===== config.mk =====
export PLATFORM = ihp-sg13g2
export DESIGN_NAME = reorder_buffer
export DESIGN_NICKNAME = d
export VERILOG_FILES = /design/src/rtl/reorder_buffer.sv
export SDC_FILE = /design/constraint.sdc
export NUM_CORES = 1
export LEC_CHECK = 0
export BUFFER_PORTS_ARGS = -buffer_cell sg13g2_buf_2
export CAP_MARGIN = 15
export CORE_ASPECT_RATIO = 1.25
export CORE_UTILIZATION = 28
export CTS_CLUSTER_DIAMETER = 150
export DETAILED_ROUTE_END_ITERATION = 10
export SYNTH_ARGS = -nofsm -noshare
export SYNTH_HDL_FRONTEND = slang
export SYNTH_SLANG_ARGS = --single-unit
export TNS_END_PERCENT = 20

===== constraint.sdc =====
create_clock -name clk -period 1.45 [get_ports clk]
set_clock_uncertainty 0.15 [all_clocks]
set_input_delay 0.0725 -clock clk [delete_from_list [all_inputs] [get_ports clk]]
set_output_delay 0.0725 -clock clk [all_outputs]
set_load 0.005 [all_outputs]

===== src/rtl/reorder_buffer.sv =====
// Circular reorder buffer: tag allocation at dispatch, writeback by tag, in-order retirement.
// Optional macro ROB_WB_BYPASS_EN forwards same-cycle writeback data onto the operand read ports.
module reorder_buffer #(
    parameter int DEPTH  = 16,
    parameter int TAG_W  = $clog2(DEPTH),
    parameter int DATA_W = 32
) (
    input  logic              clk,
    input  logic              rst,
    input  logic              dispatch_valid,
    output logic              dispatch_ready,
    input  logic              dispatch_rd_valid,
    input  logic [4:0]        dispatch_rd,
    input  logic              dispatch_is_store,
    output logic [TAG_W-1:0]  dispatch_tag,
    input  logic              wb_valid,
    input  logic [TAG_W-1:0]  wb_tag,
    input  logic [DATA_W-1:0] wb_data,
    input  logic [TAG_W-1:0]  rd_tag0,
    input  logic [TAG_W-1:0]  rd_tag1,
    output logic              rd_ready0,
    output logic              rd_ready1,
    output logic [DATA_W-1:0] rd_data0,
    output logic [DATA_W-1:0] rd_data1,
    output logic              retire_valid,
    output logic [TAG_W-1:0]  retire_tag,
    output logic              retire_rd_valid,
    output logic [4:0]        retire_rd,
    output logic [DATA_W-1:0] retire_data,
    output logic              retire_is_store,
    input  logic              flush
);
    localparam logic [TAG_W:0] L_FULL = (TAG_W+1)'(DEPTH);

    logic [DEPTH-1:0]  r_valid;
    logic [DEPTH-1:0]  r_done;
    logic [DEPTH-1:0]  r_rd_valid;
    logic [DEPTH-1:0]  r_is_store;
    logic [4:0]        r_rd   [DEPTH];
    logic [DATA_W-1:0] r_data [DEPTH];
    logic [TAG_W-1:0]  r_head;
    logic [TAG_W-1:0]  r_tail;
    logic [TAG_W:0]    r_count;

    logic w_fire;
    logic w_retire;
    logic w_wb;

    // Ready ignores a same-cycle retire: a full buffer never accepts, even while draining.
    assign dispatch_ready = (r_count != L_FULL) && !rst;
    assign dispatch_tag   = r_tail;
    assign w_fire         = dispatch_valid && dispatch_ready && !flush;
    assign w_retire       = r_valid[r_head] && r_done[r_head] && !flush;
    assign w_wb           = wb_valid && r_valid[wb_tag] && !flush;

    assign retire_valid    = w_retire;
    assign retire_tag      = r_head;
    assign retire_rd_valid = w_retire && r_rd_valid[r_head];
    assign retire_rd       = r_rd[r_head];
    assign retire_data     = r_data[r_head];
    assign retire_is_store = w_retire && r_is_store[r_head];

    // Control state: pointers, occupancy and per-entry valid/done.
    always_ff @(posedge clk) begin
        if (rst || flush) begin
            r_head  <= '0;
            r_tail  <= '0;
            r_count <= '0;
            r_valid <= '0;
            r_done  <= '0;
        end else begin
            if (w_fire) begin
                r_valid[r_tail] <= 1'b1;
                r_done[r_tail]  <= 1'b0;
                r_tail          <= r_tail + 1'b1;
            end
            if (w_wb) begin
                r_done[wb_tag] <= 1'b1;
            end
            if (w_retire) begin
                r_valid[r_head] <= 1'b0;
                r_head          <= r_head + 1'b1;
            end
            case ({w_fire, w_retire})
                2'b10:   r_count <= r_count + 1'b1;
                2'b01:   r_count <= r_count - 1'b1;
                default: r_count <= r_count;
            endcase
        end
    end

    // Entry payload; only meaningful while the matching valid bit is set.
    always_ff @(posedge clk) begin
        if (w_fire) begin
            r_rd_valid[r_tail] <= dispatch_rd_valid;
            r_rd[r_tail]       <= dispatch_rd;
            r_is_store[r_tail] <= dispatch_is_store;
        end
        if (w_wb) begin
            r_data[wb_tag] <= wb_data;
        end
    end

    always_comb begin
        rd_ready0 = r_valid[rd_tag0] && r_done[rd_tag0];
        rd_data0  = r_data[rd_tag0];
        rd_ready1 = r_valid[rd_tag1] && r_done[rd_tag1];
        rd_data1  = r_data[rd_tag1];
`ifdef ROB_WB_BYPASS_EN
        if (wb_valid && (wb_tag == rd_tag0) && r_valid[rd_tag0]) begin
            rd_ready0 = 1'b1;
            rd_data0  = wb_data;
        end
        if (wb_valid && (wb_tag == rd_tag1) && r_valid[rd_tag1]) begin
            rd_ready1 = 1'b1;
            rd_data1  = wb_data;
        end
`endif
    end

endmodule


==> summary.txt, run 1 <==
SYNTH
--------------------------------------------------------------------------------------------
Top-count cell post-synth ..................................................... sg13g2_dfrbpq_1
Basic-gate share of the synthesized area counting and, or, nand and nor cells .        1.98%
Post-synthesis xor/xnor area fraction .........................................       0.143%
Number of warnings printed during yosys synthesis .............................            1
Synth Register Bits ...........................................................          673
Post-synth top area cell ...................................................... sg13g2_dfrbpq_1
Sequential area share after synthesis .........................................        46.5%
Cell area after synthesis ..................................................... 70,800 sq um
Area share of the largest cell type after synthesis ...........................        46.5%
Avg Inst Size Synth ...........................................................   29.4 sq um
Cells after synthesis .........................................................        2,407
Synth top cells by count ...................................................... sg13g2_dfrbpq_1, sg13g2_mux2_1, sg13g2_mux4_1, sg13g2_buf_1, sg13g2_buf_2
Unique cell type count in the Yosys netlist ...................................           37
Synthesized-area fraction occupied by ao, oa, aoi and oai cells ...............       0.863%
Dominant register cell in the synthesized netlist ............................. sg13g2_dfrbpq_1
Largest family of logic cells by synthesized area ............................. multiplexers
Area contributors post-synth .................................................. sg13g2_dfrbpq_1, sg13g2_mux4_1, sg13g2_mux2_1, sg13g2_buf_8, sg13g2_buf_1
Share of synthesized area spent on multiplexers ...............................        44.9%

MIN PATH
--------------------------------------------------------------------------------------------
Hold depth ....................................................................            3
Worst hold start .............................................................. dispatch_rd_valid
Hold WC Path Type .............................................................       in2reg
Worst Hold Path EP ............................................................ r_rd_valid[5]

FLOORPLAN
--------------------------------------------------------------------------------------------
I/O pin cnt ...................................................................          171
Rows ..........................................................................          148
Area of the core .............................................................. 251,000 sq um
DIE WIDTH .....................................................................  485 microns
Height of the die .............................................................  597 microns
Area enclosed by the die boundary ............................................. 290,000 sq um
Initial core utilization ......................................................        28.2%
Well Taps .....................................................................            0

GLOBAL ROUTING
--------------------------------------------------------------------------------------------
Wire length of the first global-routing pass .................................. 234,000 microns
Antenna violations before repair ..............................................            1
Number of global-route vias before repair .....................................       26,800
Largest net degree at the start of global routing .............................           17
Global-route usage over all layers ............................................        7.25%
Grt total ovfl ................................................................            0

CTS
--------------------------------------------------------------------------------------------
Worst-path clk slew ...........................................................      0.03 ns
TritonCTS clock tree ..........................................................         done
Clock root buffer ............................................................. sg13g2_buf_16
Count of clock tree sinks .....................................................          673
Source-to-sink clock delay at the later pin of the worst-skew pair ............      0.37 ns
Total CTS buffers .............................................................          102
Clock Tree Buf Depth ..........................................................            3
Max H-tree Level ..............................................................            4

CRITICAL PATH
--------------------------------------------------------------------------------------------
Stage delay of the slowest cell on the critical path ..........................      0.26 ns
Critical path launch point type ...............................................         flop
Kind of capture point of the worst setup path .................................  output port
Top Family by Delay on Critical Path .......................................... buffers and inverters
Top fanout value on the critical path .........................................            7
Category of the most critical setup path ......................................      reg2out
Buffers plus inverters on the worst setup path ................................            5
Worst path required time ......................................................      1.23 ns
Worst reg2reg endpoint ........................................................   r_count[1]
Flop-to-flop setup slack ......................................................     -0.32 ns
Reg2reg start ................................................................. retire_tag[0]
Worst path arrival time .......................................................      1.55 ns
Most Frequent Cell on Critical Path ........................................... sg13g2_buf_16
Standard cell with the maximum stage delay on the critical path ............... sg13g2_dfrbpq_2
Critical path, cell by cell ................................................... buf_16, buf_16, buf_16, mux4_1, mux4_1, buf_8, buf_8
Reg2Reg Depth .................................................................           12

POWER AND IR DROP
--------------------------------------------------------------------------------------------
VDD IR max ....................................................................      13.0 mV
Pleak .........................................................................    10,800 nW
Final Total Pwr ...............................................................      45.3 mW
Total power per unit cell area ................................................  497 nW/um^2

DRT
--------------------------------------------------------------------------------------------
WL Metal4 ..................................................................... 2460 microns
Routed Metal2 length .......................................................... 88,100 microns
Detail Route Antenna Nets .....................................................            0
Vias per inst .................................................................         6.55
Total wire length after detailed routing ...................................... 166,000 microns
Drt first-iter violations .....................................................        1,310
DRC violation count after routing .............................................            0
Average wire per standard cell ................................................ 44.4 microns
Metal3 wire len ............................................................... 75,100 microns
Overall via count from detail_route ...........................................       24,500
Number of optimization iterations in the first detailed-route pass ............            5

PLACED DESIGN
--------------------------------------------------------------------------------------------
Cell Area, Placed ............................................................. 81,700 sq um
Detailed placer's ending HPWL ................................................. 125,000 microns
Final weighted congestion in routability-driven placement .....................        0.484
# port buffers ................................................................          170

CELLS AND AREA
--------------------------------------------------------------------------------------------
Sequential Area ............................................................... 33,300 sq um
Filler cell count .............................................................       14,900
Area Overhead vs Synth ........................................................        28.8%
Cell area after layout ........................................................ 91,200 sq um
Antenna Diode Count ...........................................................            0
Share of layout cells above drive strength 1 ..................................        24.7%
Nets ..........................................................................        3,780
Util after Layout .............................................................        36.3%
Multi-input gate area in the final layout ..................................... 34,100 sq um

STA
--------------------------------------------------------------------------------------------
Fmax achieved .................................................................      564 MHz
Number of pins with negative max-slew slack in the final report ...............            0
Transition time at the pin with the least slew margin .........................     0.305 ns
RSZ-0062 raised after global routing ..........................................         true
Final worst setup slack .......................................................    -0.323 ns
Number of hold-slack violations in the final timing report ....................            0
Period utilization ............................................................         122%
Setup-failing EPs final .......................................................          197
Final Critical Period .........................................................      1.77 ns
Worst relative slew slack .....................................................        87.8%
Total negative slack ..........................................................    -20.82 ns
Hold slack ....................................................................     0.145 ns
Max-fanout violation count ....................................................            1

OUTCOME
--------------------------------------------------------------------------------------------
Violations in the final reports ............................................... max-fanout violations, negative setup slack
Result of the run ............................................................. complete, but fails checks

RUN
--------------------------------------------------------------------------------------------
Max-cap violations ............................................................            0

[per-stage QoR]
step | std cells | setup WS (ns)
3_3_place_gp | 3488 | -0.121
4_1_cts | 3692 | -0.432
3_5_place_dp | 3488 | -0.161
2_1_floorplan | 3079 | 0.000446
6_report | 3735 | -0.323
5_1_grt | 3735 | -0.550
[registers in the layout (all words and copies together) (netlist names), named ones only]
name          cells
r_data          512
r_rd             80
r_done           16
r_is_store       16
r_rd_valid       16
r_valid          16
r_count           5
dispatch_tag      4
retire_tag        4
[what timing repair did]
item	CTS	global route
pin swaps	20	28
gates resized for setup	208	228
hold buffers	44	2
setup endpoints to repair	467	696
setup buffers	45	50
endpoints found under the hold margin	639	2
[area by class of cell]
cell class | count | area share (%)
Clock buffer | 114 | 5.65
Timing Repair Buffer | 865 | 15.0
Inverter | 25 | 0.169
Clock inverter | 1 | 0.0119
Tie cell | 673 | 5.35
Sequential cell | 673 | 36.5
Multi-Input combinational cell | 1384 | 37.3
[cell usage in the layout, fill, tap and decap left out, types with 7 or more instances in the layout]
cell and n:
sg13g2_a21oi_1 16, sg13g2_a21oi_2 11, sg13g2_a221oi_1 14, sg13g2_and2_1 17, sg13g2_buf_1 258, sg13g2_buf_16 192, sg13g2_buf_2 237, sg13g2_buf_4 54
sg13g2_buf_8 192, sg13g2_dfrbpq_1 487, sg13g2_dfrbpq_2 186, sg13g2_dlygate4sd3_1 46, sg13g2_inv_1 21, sg13g2_mux2_1 633, sg13g2_mux4_1 533, sg13g2_nand2_1 28
sg13g2_nand2_2 13, sg13g2_nand2b_1 10, sg13g2_nand3_1 7, sg13g2_nor2_1 25, sg13g2_nor2_2 9, sg13g2_nor2b_1 9, sg13g2_o21ai_1 10, sg13g2_tiehi 673
[report_power, final]
part | total [mW] | switching, mW | internal (mW)
logic | 2.55 | 1.03 | 1.52
registers | 25.5 | 0.0736 | 25.4
clock network | 17.3 | 5.91 | 11.4
total | 45.3 | 7.02 | 38.3
[per-layer routing]
layer	part of all wire [%]	global-route usage, %	up-vias
Metal5	0.10	0	-
Metal4	1.5	0.0445	15
Metal3	45	12.0	326
Metal2	53	17.5	11600
Metal1	-	-	12600
[cell families (layout without fill, tap and decap cells)]
family	Yosys count	count (layout)
buf+inv	349	1005
flops	673	673
compound gates	56	56
simple gates	155	155
xor+xnor	7	7
other cells	1	673
mux	1166	1166
[how the worst max path moves through the flow]
stage	startpoint	endpoint	slack (ns)	depth (start not counted)
after floorplan	retire_tag[0]	r_count[3]	0.0004	9
after global placement	wb_tag[0]	r_data[12][27]	-0.12	8
after detailed placement	wb_tag[0]	r_data[12][27]	-0.16	8
after CTS	flop	retire_data[0]	-0.43	7
after global routing	flop	retire_data[0]	-0.55	7
final	flop	retire_data[0]	-0.32	7
[worst min-delay path: cells and delay by family]
| family | cells | cell delay [ns] |
|---|---|---|
| buffers and inverters | 2 | 0.43 |
| multiplexers | 1 | 0.09 |
No activity file was read; power rests on OpenSTA's default activity.
==> inputs of run 2 (changes only) <==
CELL_PAD_IN_SITES_DETAIL_PLACEMENT = 0   (was unset)
CELL_PAD_IN_SITES_GLOBAL_PLACEMENT = 1   (was unset)
PLACE_DENSITY = 0.47   (was unset)
clock period = 1.8 ns   (was 1.45 ns; I/O delays follow)
==> run 2 against run 1 <==
  * The flow finishes with violations (max-fanout violations)
  * Setup slack improved by 0.39 ns
  * First-iteration DRC count fell by 23%
  * Sequential share of layout area increased by 1.8 points
  * Core utilization down 2.0 points
  * Die area unchanged
  * Final area decreased by 5.6%
  * Global-route usage grew 0.93 points
  * Worst hold slack better by 0.0054 ns
  * Critical path type is now in2reg
==> summary.txt, run 2 (synthesized netlist as in run 1, its figures left out) <==
OUTCOME
-------------------------------------------------------------------------------------
Result of the run ...................................................... complete, but fails checks   unchanged
Violations in the final reports ........................................ max-fanout violations   was max-fanout violations, negative setup slack

CRITICAL PATH
-------------------------------------------------------------------------------------
Crit path launch .......................................................        flush
Stage delay of the slowest cell on the critical path ...................      0.36 ns   was 0.26 ns
Worst path required time ...............................................      1.89 ns   was 1.23 ns
Top fanout value on the critical path ..................................            8   was 7
Critical path launch point type ........................................   input port   was flop
Critical path, cell by cell ............................................ dlygate4sd3_1, buf_2, nor2b_2, nor2b_1, nand3_1, nor2_1, buf_4, buf_8, mux2_1   was buf_16, buf_16, buf_16, mux4_1, mux4_1, buf_8, buf_8
Kind of capture point of the worst setup path ..........................         flop   was output port
Reg2reg start ..........................................................  r_valid[14]   was retire_tag[0]
Category of the most critical setup path ...............................       in2reg   was reg2out
Worst path arrival time ................................................      1.82 ns   was 1.55 ns
Standard cell with the maximum stage delay on the critical path ........ sg13g2_dlygate4sd3_1   was sg13g2_dfrbpq_2

DRT
-------------------------------------------------------------------------------------
Overall via count from detail_route ....................................       23,800   was 24,500
DRC violation count after routing ......................................            0   unchanged
Average wire per standard cell ......................................... 51.5 microns   was 44.4 microns
Total wire length after detailed routing ............................... 183,000 microns   was 166,000 microns
Vias per inst ..........................................................         6.67   was 6.55
Metal3 wire len ........................................................ 85,800 microns   was 75,100 microns
Detail Route Antenna Nets ..............................................            0   unchanged
Drt first-iter violations ..............................................        1,014   was 1,310
Number of optimization iterations in the first detailed-route pass .....            4   was 5
WL Metal4 .............................................................. 1660 microns   was 2460 microns
Routed Metal2 length ................................................... 95,800 microns   was 88,100 microns

CELLS AND AREA
-------------------------------------------------------------------------------------
Util after Layout ......................................................        34.3%   was 36.3%
Area Overhead vs Synth .................................................        21.6%   was 28.8%
Register with the most flip-flops ......................................       r_data   unchanged
Registers with the highest flip-flop counts ............................ r_data (512), r_rd (80)   unchanged
Share of layout cells above drive strength 1 ...........................        16.5%   was 24.7%
Most frequent standard cell in the layout excluding fill and tap cells . sg13g2_tiehi   unchanged
Multi-input gate area in the final layout .............................. 33,900 sq um   was 34,100 sq um
Nets ...................................................................        3,607   was 3,780
Antenna Diode Count ....................................................            0   unchanged
Sequential Area ........................................................ 33,000 sq um   was 33,300 sq um
Top library cells by usage in the layout, fill and taps aside .......... sg13g2_tiehi, sg13g2_dfrbpq_1, sg13g2_mux2_1, sg13g2_mux4_1, sg13g2_buf_2   was sg13g2_tiehi, sg13g2_mux2_1, sg13g2_mux4_1, sg13g2_dfrbpq_1, sg13g2_buf_1
Flip-flop count of the largest register after layout ...................          512   unchanged
Filler cell count ......................................................       15,400   was 14,900

STA
-------------------------------------------------------------------------------------
Max-fanout violation count .............................................            1   unchanged
Transition time at the pin with the least slew margin ..................     0.402 ns   was 0.305 ns
Setup-failing EPs final ................................................            0   was 197
Number of pins with negative max-slew slack in the final report ........            0   unchanged
Number of hold-slack violations in the final timing report .............            0   unchanged
Worst relative slew slack ..............................................        84.0%   was 87.8%
Fmax achieved ..........................................................      578 MHz
Hold slack .............................................................     0.150 ns   was 0.145 ns
Final Critical Period ..................................................      1.73 ns
RSZ-0062 raised after global routing ...................................         true   unchanged
Period utilization .....................................................        96.1%

MIN PATH
-------------------------------------------------------------------------------------
Hold WC Path Type ......................................................       in2reg   unchanged
Worst hold start .......................................................    wb_tag[0]   was dispatch_rd_valid

GLOBAL ROUTING
-------------------------------------------------------------------------------------
Global-route usage over all layers .....................................        8.18%   was 7.25%
Wire length of the first global-routing pass ........................... 257,000 microns   was 234,000 microns
Antenna violations before repair .......................................            3   was 1
Grt total ovfl .........................................................            0   unchanged
Largest net degree at the start of global routing ......................           17   unchanged
Number of global-route vias before repair ..............................       26,600   was 26,800

FLOORPLAN
-------------------------------------------------------------------------------------
DIE WIDTH ..............................................................  485 microns   unchanged
Area of the core ....................................................... 251,000 sq um   unchanged
Height of the die ......................................................  597 microns   unchanged
Rows ...................................................................          148   unchanged
I/O pin cnt ............................................................          171   unchanged
Area enclosed by the die boundary ...................................... 290,000 sq um   unchanged
Initial core utilization ...............................................        28.2%   unchanged
Well Taps ..............................................................            0   unchanged

CTS
-------------------------------------------------------------------------------------
Total CTS buffers ......................................................          102   unchanged
Max H-tree Level .......................................................            4   unchanged
TritonCTS clock tree ...................................................         done   unchanged
Clock root buffer ...................................................... sg13g2_buf_16   unchanged
Source-to-sink clock delay at the later pin of the worst-skew pair .....      0.37 ns   about the same
Clock Tree Buf Depth ...................................................            3   unchanged
Count of clock tree sinks ..............................................          673   unchanged
Worst-path clk slew ....................................................      0.03 ns   about the same

POWER AND IR DROP
-------------------------------------------------------------------------------------
Total power per unit cell area .........................................  425 nW/um^2   was 497 nW/um^2
Pleak ..................................................................    10,900 nW   was 10,800 nW
VDD IR max .............................................................      9.24 mV   was 13.0 mV

PLACED DESIGN
-------------------------------------------------------------------------------------
Final weighted congestion in routability-driven placement ..............        0.475   was 0.484
Detailed placer's ending HPWL .......................................... 138,000 microns   was 125,000 microns
# port buffers .........................................................          170   unchanged

RUN
-------------------------------------------------------------------------------------
Max-cap violations .....................................................            0   unchanged

[run 2: metal layers]
layer	track usage [%]	up-vias	share of wire [%]
Metal1	-	12200	-
Metal2	19.2	11400	52
Metal3	13.9	191	47
Metal4	0.118	4	0.91
Metal5	0	-	0.015
[run 2: critical path, delay by kind of cell]
family	cells	cell delay (ns)
buffers and inverters	4	0.81
AND/OR/NAND/NOR	4	0.75
multiplexers	1	0.16
[run 2: stage by stage]
step / worst slack (ns) / instance area, sq um / cells / power, mW / TNS [ns]
3_3_place_gp: -0.0105 / 78600 / 3375 / 22.6 / -0.0415
2_1_floorplan: 0.320 / 75700 / 3079 / 22.1 / 0
4_1_cts: -0.0976 / 85600 / 3551 / 36.8 / -2.10
6_report: 0.0709 / 86100 / 3562 / 36.7 / 0
5_1_grt: -0.150 / 86100 / 3562 / 37.6 / -4.20
3_5_place_dp: -0.00676 / 78600 / 3375 / 22.6 / -0.00882
[run 2: area by class of cell]
cell class	count	share of cell area (%)
Multi-Input combinational cell	1384	39.4
Sequential cell	673	38.3
Timing Repair Buffer	692	10.5
Clock buffer	114	6.00
Tie cell	673	5.67
Inverter	25	0.160
Clock inverter	1	0.00843
[run 2: report_power, final]
part	switching [mW]	internal [mW]	total, mW
Combinational	0.836	1.16	2.00
Clock	4.96	9.19	14.2
Sequential	0.0610	20.4	20.5
Total	5.86	30.8	36.7
[run 2: path summary, 6_finish.rpt]
check,endpoint,slack [ns],cells after the start
worst max-delay path,r_data[2][9],0.07,9
worst min-delay path,r_done[13],0.15,6
worst max register to register,r_data[12][19],0.08,6
worst min register to register,r_rd[4][0],0.16,1
[run 2: repair_timing]
action | in CTS | in global routing
hold buffers | 48 | 2
gates resized for setup | 128 | 45
pin swaps | 3 | 4
gates cloned | 0 | 0
endpoints found under the hold margin | 491 | 4
endpoints found under the setup margin | 45 | 80
setup buffers | 13 | 9
